### src/rtl/fp_vec_pkg.sv
// Shared FP16 vector types and sequencer state encoding
// for the mat3*vec3 path around the dot-product unit.
package fp_vec_pkg;

    typedef logic [15:0] fp16_t;

    typedef struct packed {
        fp16_t e1;
        fp16_t e2;
        fp16_t e3;
    } vec3_t;

    typedef struct packed {
        vec3_t r0;
        vec3_t r1;
        vec3_t r2;
    } mat3_t;

    localparam fp16_t FP16_QNAN = 16'h7E00;
    localparam fp16_t FP16_ONE  = 16'h3C00;

    typedef enum logic [2:0] {
        IDLE,
        ISSUE,
        WAIT,
        GAP,
        DONE
    } seq_state_t;

    function automatic vec3_t mat_row(
        input mat3_t      m,
        input logic [1:0] r
    );
        vec3_t v;
        v = m.r2;
        case (r)
            2'd0:    v = m.r0;
            2'd1:    v = m.r1;
            default: v = m.r2;
        endcase
        return v;
    endfunction

    function automatic vec3_t set_slot(
        input vec3_t      v,
        input logic [1:0] r,
        input fp16_t      p
    );
        vec3_t o;
        o = v;
        case (r)
            2'd0:    o.e1 = p;
            2'd1:    o.e2 = p;
            default: o.e3 = p;
        endcase
        return o;
    endfunction

endpackage

### src/rtl/mat3_vec_seq.sv
// Issues one dot-product job per matrix row on a shared
// dot-product unit and gathers the three scalars.
module mat3_vec_seq
    import fp_vec_pkg::*;
#(
    parameter int TIMEOUT   = 64,
    parameter int ISSUE_GAP = 2
) (
    input  logic         clk,
    input  logic         rst,
    input  logic         start,
    input  logic [143:0] mat,
    input  logic [47:0]  vec,
    output logic         busy,
    output logic         done,
    output logic         error,
    output logic [47:0]  result,
    output logic         dp_en,
    output logic [47:0]  dp_vec_a,
    output logic [47:0]  dp_vec_b,
    input  logic [15:0]  dp_product,
    input  logic         dp_valid
);

    localparam int TMAX = (TIMEOUT > ISSUE_GAP) ? TIMEOUT : ISSUE_GAP;
    localparam int TW   = $clog2(TMAX);

    if (TIMEOUT <= 25 || ISSUE_GAP < 1) begin : g_bad_param
        $error("mat3_vec_seq: TIMEOUT must exceed 25, ISSUE_GAP >= 1");
    end

    seq_state_t    state;
    logic [1:0]    row;
    logic [TW-1:0] timer;
    mat3_t         mat_q;
    vec3_t         vec_q;

    always_ff @(posedge clk) begin
        if (rst) begin
            state    <= IDLE;
            row      <= 2'd0;
            timer    <= '0;
            mat_q    <= '0;
            vec_q    <= '0;
            busy     <= 1'b0;
            done     <= 1'b0;
            error    <= 1'b0;
            dp_en    <= 1'b0;
            result   <= '0;
            dp_vec_a <= '0;
            dp_vec_b <= '0;
        end else begin
            done  <= 1'b0;
            dp_en <= 1'b0;
            unique case (state)
                IDLE: begin
                    if (start) begin
                        // Operands go out straight from the ports so
                        // ISSUE sees them with dp_en in the same cycle.
                        mat_q    <= mat3_t'(mat);
                        vec_q    <= vec3_t'(vec);
                        result   <= {3{FP16_QNAN}};
                        error    <= 1'b0;
                        row      <= 2'd0;
                        timer    <= '0;
                        busy     <= 1'b1;
                        dp_en    <= 1'b1;
                        dp_vec_a <= mat_row(mat3_t'(mat), 2'd0);
                        dp_vec_b <= vec;
                        state    <= ISSUE;
                    end
                end
                ISSUE: begin
                    timer <= '0;
                    state <= WAIT;
                end
                WAIT: begin
                    timer <= timer + 1'b1;
                    if (dp_valid) begin
                        result <= set_slot(vec3_t'(result), row, dp_product);
                        timer  <= '0;
                        if (row == 2'd2) begin
                            done  <= 1'b1;
                            state <= DONE;
                        end else begin
                            row   <= row + 2'd1;
                            state <= GAP;
                        end
                    end else if (timer == TW'(TIMEOUT - 1)) begin
                        error <= 1'b1;
                        done  <= 1'b1;
                        state <= DONE;
                    end
                end
                GAP: begin
                    if (timer == TW'(ISSUE_GAP - 1)) begin
                        timer    <= '0;
                        dp_en    <= 1'b1;
                        dp_vec_a <= mat_row(mat_q, row);
                        dp_vec_b <= vec_q;
                        state    <= ISSUE;
                    end else begin
                        timer <= timer + 1'b1;
                    end
                end
                DONE: begin
                    busy  <= 1'b0;
                    state <= IDLE;
                end
                default: state <= IDLE;
            endcase
        end
    end

endmodule

### config.mk
export PLATFORM = asap7
export DESIGN_NAME = mat3_vec_seq
export DESIGN_NICKNAME = d
export VERILOG_FILES = /design/src/rtl/fp_vec_pkg.sv /design/src/rtl/mat3_vec_seq.sv
export SDC_FILE = /design/constraint.sdc
export NUM_CORES = 1
export LEC_CHECK = 0
export ABC_AREA = 1
export BUFFER_PORTS_ARGS = -buffer_cell BUFx4_ASAP7_75t_R
export CAP_MARGIN = 25
export CORE_MARGIN = 0.75
export CORE_UTILIZATION = 52
export CORNER = BC
export CTS_CLUSTER_DIAMETER = 50
export DETAILED_ROUTE_END_ITERATION = 10
export PLACE_DENSITY_LB_ADDON = 0.3
export SYNTH_ARGS = -nofsm -noshare
export SYNTH_HDL_FRONTEND = slang
export SYNTH_SLANG_ARGS = --single-unit
export TNS_END_PERCENT = 30
### constraint.sdc
# times in ps, capacitances in fF
create_clock -name clk -period 210 [get_ports clk]
set_input_delay 42 -clock clk [delete_from_list [all_inputs] [get_ports clk]]
set_output_delay 42 -clock clk [all_outputs]
set_load 3 [all_outputs]
; Yosys cells after proc, flatten, opt, wreduce, memory -nomap -nowiden
; Index checks and enable logic that the tools add are counted.
[word_totals]
reg_bits = 351
out_inout_bits = 148
word_cells = 102
[op_classes]
n_addsub = 2
eq_ne = 18
mux = 39
n_bitwise = 1
reduce_logical = 18
[op_table]
columns = op, count
row1 = case mux 48 bit (2 select lines), 4
row2 = two-way mux 48 bit, 6
row3 = two-way mux 16 bit, 3
row4 = case mux 6 bit (4 select lines), 1
row5 = AND reduction 4 bit, 5
row6 = two-way mux 6 bit, 3
row7 = inequality test 2 bit (second input constant), 9
row8 = two-way mux 3 bit, 5
row9 = case mux 3 bit (4 select lines), 1
row10 = two-way mux 1 bit, 9
row11 = adder 6 x 1 -> 6 bit (second input constant), 1
row12 = == test 3 x 2 -> 1 bit (second input constant), 2
row13 = == test 6 x 1 -> 1 bit (second input constant), 1
row14 = == test 6 bit (second input constant), 1
row15 = two-way mux 2 bit, 3
row16 = case mux 1 bit (2 select lines), 3
row17 = AND reduction 2 bit, 3
row18 = AND reduction 3 bit, 2
row19 = nonzero test 2 bit, 3
row20 = case mux 2 bit (2 select lines), 1
row21 = nonzero test 4 bit, 1
row22 = OR reduction 2 bit, 2
row23 = == test 3 x 1 -> 1 bit (second input constant), 1
row24 = == test 3 bit (second input constant), 1
row25 = 7 further kinds, 7

; Logic depth before layout (Yosys ltp)
; Gate-level depths: netlist (run 1).
[logic_depth]
ltp_word = 5
depth_mapped = 10

; Worst setup path after synthesis (run 1)
; No wires, ideal clock.
[synth_timing]
kind = register to register
from = reg state[1]
to = reg dp_vec_a[0]
setup_time_ps = 13.9
arrival_time_ps = 202.8
required_time_ps = 196.1
slack_ps = -6.7
path_stages_with_launch = 10
synth_period_minus_slack_ps = 216.7
cell_sequence = DFFHQNx1 > INVx2 > NAND2x1 > NOR2x1 > NOR2x1 > BUFx3 > BUFx2 > BUFx2 > OAI21x1 > AOI21x1
[synth_via]
elab_chain_cells = 3
elab_cells_between_ends = 7
[synth_lines]
columns = element, line_no
row1 = "start, declared", mat3_vec_seq.sv:32  ; seq_state_t state;
row2 = "start signal, assigned", mat3_vec_seq.sv:40  ; state <= IDLE;
row3 = "start signal, assigned", mat3_vec_seq.sv:70  ; state <= ISSUE;
row4 = "start signal, assigned", mat3_vec_seq.sv:75  ; state <= WAIT;
row5 = == test 3 x 2 -> 1 bit or zero test 3 bit (tied branches), mat3_vec_seq.sv:55  ; unique case (state)
row6 = inequality test 2 bit (no source line) or nonzero test 2 bit (tied branches), --
row7 = AND reduction 3 bit (no source line), --
row8 = "end signal, assigned", mat3_vec_seq.sv:68  ; dp_vec_a <= mat_row(mat3_t'(mat), 2'd0);
row9 = "end signal, assigned", mat3_vec_seq.sv:99  ; dp_vec_a <= mat_row(mat_q, row);
row10 = "end, declared", mat3_vec_seq.sv:19  ; output logic [47:0] dp_vec_a,
; Parallel ways exist; a longest one is shown, timed or not.
; A chain may end at the register's enable or synchronous reset.

; Worst setup path after layout (run 1)
[layout_timing]
from = reg state[1]
to = reg dp_vec_a[12]
; The elaborated chain is that of the path after synthesis.

==> impl_metrics.env, run 1 <==
export IMPL_vdd_drop_max_mv=15.6
export IMPL_worst_path_most_repeated_cell="AOI21x1"
export IMPL_worstSetupPathType="register to register"
export IMPL_synth_area_um2=279
export IMPL_cts_buffers_inserted=20
export IMPL_rsz0062_at_grt="yes"
export IMPL_vias_per_cell=7.59
export IMPL_min_path_cells=3
export IMPL_p_leak_nw=222
export IMPL_r2r_worst_path_cells=7
export IMPL_synth_ff_type="DFFHQNx1"
export IMPL_syn_to_final_growth_pct=27.4
export IMPL_crit_required_ps=263
export IMPL_reg2reg_from="state[1]"
export IMPL_ys_seq_area_frac=0.367
export IMPL_critPathLaunch="state[1]"
export IMPL_min_period_over_period=1.23
export IMPL_ys_warnings_count=1
export IMPL_synthCells=2106
export IMPL_critPathBufInv=2
export IMPL_first_global_vias=19708
export IMPL_place_ws_ps=-7.98
export IMPL_ant_nets=0
export IMPL_power_per_cell_area_mw_per_mm2=43400
export IMPL_clock_latency_ps=72
export IMPL_yosys_area_top_type="DFFHQNx1"
export IMPL_synthArstFlopShare=0
export IMPL_whs_ps=5.81
export IMPL_worstMarginPinSlew_ps=214
export IMPL_grt_max_degree=61
export IMPL_nets=2844
export IMPL_fin_ws_ps=-48.3
export IMPL_worstHoldStart="mat[12]"
export IMPL_io_pins=360
export IMPL_post_synth_top_count_cell="DFFHQNx1"
export IMPL_die_area_um2=608
export IMPL_globalplace_congestion=0.565
export IMPL_status="finished with violations"
export IMPL_grt_usage=0.130
export IMPL_synthTopCellsByArea="DFFHQNx1 (37%), NAND2x1 (11%), AOI21x1 (9.4%), OA211x2 (8.1%), NAND3x1 (6.1%)"
export IMPL_n_antenna_cell=0
export IMPL_io_buffers=359
export IMPL_initial_utilization=0.525
export IMPL_die_h_um=24.6
export IMPL_drv_slew=0
export IMPL_cp_end_kind="register"
export IMPL_cp_start_kind="register"
export IMPL_hpwl_mm=4.74
export IMPL_root_buffer="BUFx8"
export IMPL_hold_viol_final=0
export IMPL_cp_arrival_ps=311
export IMPL_clk_pin_slew_ps=16
export IMPL_setup_viol=117
export IMPL_floorplan_rows=85
export IMPL_synth_cell_types=26
export IMPL_layout_drive_gt1_share=0.393
export IMPL_clockBufferDepth=3
export IMPL_final_cells=2816
export IMPL_clock_fmax_mhz=3870
export IMPL_drt_wirelength_per_cell_um=2.45
export IMPL_cts_tree="built"
export IMPL_cap_violations=0
export IMPL_worstPathCellList="BUFx12f -> NOR2x2 -> BUFx24 -> AOI21x1 -> AOI21x1 -> NAND3x1 -> AOI21x1"
export IMPL_setup_tns_ps=-1544
export IMPL_avgSynthCellArea_um2=0.132
export IMPL_drt_iter0_drc=358
export IMPL_critPathTopFamily="flip-flops"
export IMPL_num_vias=21375
export IMPL_synth_top_area_frac=0.367
export IMPL_fill_cells=2488
export IMPL_drcViolationCount=0
export IMPL_drtPass1Iterations=5
export IMPL_wl_mm=6.89
export IMPL_violations="setup timing"
export IMPL_critPathMaxStageDelay_ps=55
export IMPL_min_path_type="input pin to register"
export IMPL_netlist_top_cells_count="DFFHQNx1 (351), NAND2x1 (348), AOI21x1 (224), OA211x2 (193), NOR2x1 (182)"
export IMPL_grt_ovfl_total=0
export IMPL_crit_slowest_cell="DFFHQNx2"
export IMPL_finClkSkew_ps=8.02
export IMPL_core_um2=530
export IMPL_synth_net_count=2318
export IMPL_slew_headroom=0.330
export IMPL_min_period_ps=258
export IMPL_clock_sinks=351
export IMPL_die_x_um=24.6
export IMPL_cp_depth=7
export IMPL_dp_cells=2558
export IMPL_crit_path_max_fanout=48
export IMPL_grt_pass1_wl_mm=10.4
export IMPL_htreeDepth=1
export IMPL_synth_seq_cells=351
## layer usage
| metal | part of all wire | wire (um) | vias to the layer above | GRT usage |
|---|---|---|---|---|
| M1 | - | - | 8054 | - |
| M2 | 0.38 | 2610 | 11714 | 0.311 |
| M3 | 0.50 | 3420 | 1341 | 0.267 |
| M4 | 0.092 | 636 | 266 | 0.0248 |
| M5 | 0.033 | 225 | 0 | 0.0281 |
| M6 | 0 | 0 | 0 | 0 |
| M7 | 0 | 0 | - | 0 |
## worst register-to-register path: cells and delay by family, from the launching register on
kind	cells	stage delay (ps)
AO/OA/AOI/OAI	3	109
flip-flops	1	55
buffers and inverters	2	45
AND/OR/NAND/NOR	2	33
## cell families after synthesis
kind of cell,synth area share
simple gates,0.321
xor+xnor,0.00115
buf+inv,0.0802
flops,0.367
compound gates,0.230
## final cells by class
| class | count | area (um^2) | share of cell area |
|---|---|---|---|
| Tap cell | 170 | 4.96 | 0.0140 |
| Clock inverter | 10 | 0.758 | 0.00214 |
| Multi-Input combinational cell | 1391 | 159 | 0.448 |
| Clock buffer | 26 | 7.48 | 0.0211 |
| Inverter | 165 | 7.41 | 0.0209 |
| Timing Repair inverter | 1 | 0.0729 | 0.000205 |
| Sequential cell | 351 | 102 | 0.288 |
| Timing Repair Buffer | 702 | 72.7 | 0.205 |
## through the flow
step / instance area, um^2 / total power [mW] / utilization
after floorplan: 279 / 10.7 / -
after global placement: 322 / 12.5 / 0.606
after detailed placement: 322 / 12.5 / 0.606
after CTS: 344 / 14.5 / 0.649
after global routing: 355 / 15.8 / 0.669
final: 355 / 15.4 / 0.669
## placed cells by master (no fill, tap or decap), types with 8 or more instances in the layout
master      n
BUFx4     359
DFFHQNx1  346
NAND2x1   339
AOI21x1   224
BUFx2     195
OA211x2   193
NOR2x1    176
INVx1     159
OAI21x1   123
NOR3x1     91
NAND3x1    83
BUFx6f     59
BUFx3      59
OR4x1      54
AND2x2     40
NAND3x2    23
BUFx16f    23
NAND2x2    12
INVx3      12
NOR3x2      9
BUFx12f     8
## sequential cells by signal, summed over array words and instances (netlist names)
name      cells
result       48
done          1
error         1
dp_vec_b     48
mat_q       144
row           2
timer         6
busy          1
state         3
dp_vec_a     48
dp_en         1
vec_q        48
## power breakdown
| part | switching, mW | internal [mW] |
|---|---|---|
| sequential | 0.509 | 4.02 |
| clock | 0.952 | 1.03 |
| combinational | 5.09 | 3.82 |
| total | 6.55 | 8.87 |
## final timing paths
check | to | slack, ps
hold / removal | mat_q[12] | 6
setup / recovery | dp_vec_a[12] | -48
setup reg to reg | dp_vec_a[12] | -48
hold reg to reg | busy | 42
## timing repair
action                                  CTS  global route
resized for setup                         2            98
endpoints found under the setup margin    8           144
pin swaps                                 0            38
gates cloned                              0            10
setup buffers                             0            18
hold endpoints to repair                198             0
hold buffers                            194             0
Power figures use the tool's default switching activity.
==> inputs of run 2 (changes only) <==
CORE_ASPECT_RATIO = 0.75   (was default)
==> run 2 against run 1 <==
The flow still finishes with violations (setup timing). Critical endpoint is now dp_vec_a[41]. Non-clock buffer count down 17. Clock skew down 0.68 ps. Routed wire length down 4.4%. Clock power about the same. Count of clock-buffer cells in the layout down 1. Final cell count down 0.14%. Worst setup slack better by 48 ps. Combinational power down 7.4%. Largest power group unchanged. Sequential cell count unchanged. Via count down 1.7%. Sequential power about the same. Die area up 0.12%.
==> impl_metrics.env, run 2 (synthesis results as in run 1) <==
export IMPL_status="finished with violations"
export IMPL_violations="setup timing"
export IMPL_fin_ws_ps=-0.561
export IMPL_cap_violations=0
export IMPL_cp_arrival_ps=265
export IMPL_clock_sinks=351
export IMPL_wl_mm=6.59
export IMPL_vdd_drop_max_mv=18.7
export IMPL_fill_cells=2542
export IMPL_clock_fmax_mhz=4750
export IMPL_setup_tns_ps=-0.561
export IMPL_globalplace_congestion=0.576
export IMPL_worstSetupPathType="register to register"
export IMPL_regArea_um2=102
export IMPL_initial_utilization=0.523
export IMPL_largest_reg_flops=144
export IMPL_grt_ovfl_total=0
export IMPL_cp_start_kind="register"
export IMPL_root_buffer="BUFx8"
export IMPL_critPathMaxStageDelay_ps=52
export IMPL_grt_pass1_wl_mm=10.2
export IMPL_clockBufferDepth=3
export IMPL_clock_latency_ps=71
export IMPL_cts_tree="built"
export IMPL_worst_path_most_repeated_cell="AOI21x1"
export IMPL_num_vias=21001
export IMPL_min_period_ps=211
export IMPL_crit_slowest_cell="DFFHQNx2"
export IMPL_die_x_um=28.2
export IMPL_grt_max_degree=78
export IMPL_htreeDepth=1
export IMPL_stdcell_area_um2=348
export IMPL_multi_input_area_um2=155
export IMPL_regMostFlops="mat_q"
export IMPL_worstPathCellList="BUFx3 -> NAND2x2 -> BUFx24 -> NOR3x1 -> AOI21x1 -> NAND3x1 -> AOI21x1"
export IMPL_grt_usage=0.128
export IMPL_die_area_um2=608
export IMPL_routedLengthm2_mm=2.55
export IMPL_hold_viol_final=0
export IMPL_nets=2826
export IMPL_drt_iter0_drc=422
export IMPL_drcViolationCount=0
export IMPL_setup_viol=1
export IMPL_finClkSkew_ps=7.34
export IMPL_drtPass1Iterations=4
export IMPL_ant_nets=0
export IMPL_final_cells=2812
export IMPL_power_per_cell_area_mw_per_mm2=42500
export IMPL_vias_per_cell=7.47
export IMPL_crit_path_max_fanout=48
export IMPL_cts_buffers_inserted=19
export IMPL_n_antenna_cell=0
export IMPL_io_pins=360
export IMPL_floorplan_rows=74
export IMPL_dp_cells=2575
export IMPL_r2r_slack_ps=-0.6
export IMPL_core_um2=533
export IMPL_crit_required_ps=264
export IMPL_drv_slew=0
export IMPL_wl_m4_um=627
export IMPL_drt_wirelength_per_cell_um=2.34
export IMPL_slew_headroom=0.593
export IMPL_clk_pin_slew_ps=15
export IMPL_placed_cell_area_um2=323
export IMPL_min_path_type="input pin to register"
export IMPL_worstMarginPinSlew_ps=130
export IMPL_p_leak_nw=216
export IMPL_layout_drive_gt1_share=0.375
export IMPL_first_global_vias=19695
export IMPL_cp_end_kind="register"
export IMPL_finish_utilization=0.653
export IMPL_final_cell_mix="BUFx4 (359), DFFHQNx1 (347), NAND2x1 (343)"
export IMPL_finalPower_mw=14.8
export IMPL_hpwl_mm=4.59
export IMPL_io_buffers=359
export IMPL_m3WireLength_mm=3.19
export IMPL_mostFrequentLayoutCell="BUFx4"
export IMPL_min_period_over_period=1.00
export IMPL_die_h_um=21.5
export IMPL_syn_to_final_growth_pct=24.9
export IMPL_rsz0062_at_grt="yes"
run 2: through the flow:
stage	hold slack, ps	worst slack [ps]
3_3_place_gp	40.7	-4.13
3_5_place_dp	40.4	-9.07
6_report	4.35	-0.561
2_1_floorplan	38.8	-2.81
5_1_grt	1.97	-1.69
4_1_cts	1.22	0.531
run 2: what timing repair did:
| item | 4_1_cts | 5_1_grt |
|---|---|---|
| pin swaps | 0 | 8 |
| endpoints found under the setup margin | 55 | 137 |
| setup buffers | 0 | 9 |
| hold endpoints to repair | 202 | 0 |
| hold buffers | 193 | 0 |
| cloned | 0 | 2 |
| resized for setup | 3 | 21 |
run 2: final timing paths:
check / start / endpoint / cells past startpoint
setup / recovery: state[2] / dp_vec_a[41] / 7
hold / removal: rst / dp_vec_b[45] / 3
setup reg to reg: state[2] / dp_vec_a[41] / 7
hold reg to reg: busy / busy / 1
run 2: cell type report:
type,count,area share
repair buffers,685,0.200
clock buffers,25,0.0218
clock inverters,8,0.00209
inverters,165,0.0214
flip-flops and latches,351,0.294
well taps,186,0.0156
repair inverters,1,0.000209
multi-input cells,1391,0.444
run 2: per-layer routing:
layer | vias up | track usage | part of all wire
M7 | - | 0 | 0
M6 | 0 | 0 | 0
M5 | 0 | 0.0228 | 0.034
M4 | 270 | 0.0272 | 0.095
M3 | 1298 | 0.260 | 0.48
M2 | 11388 | 0.312 | 0.39
M1 | 8045 | - | -
run 2: worst max-delay path, delay by kind of cell (launching register included):
kind | cells | cell delay [ps]
DFF | 1 | 52
and+or+nand+nor | 3 | 47
AOI/OAI and AO/OA | 2 | 24
buffers and inverters | 2 | 47
run 2: power by group:
part           total [mW]  switching, mW  internal [mW]
Clock                2.01          0.952           1.06
Combinational        8.25           4.79           3.46
Sequential           4.52          0.504           4.02
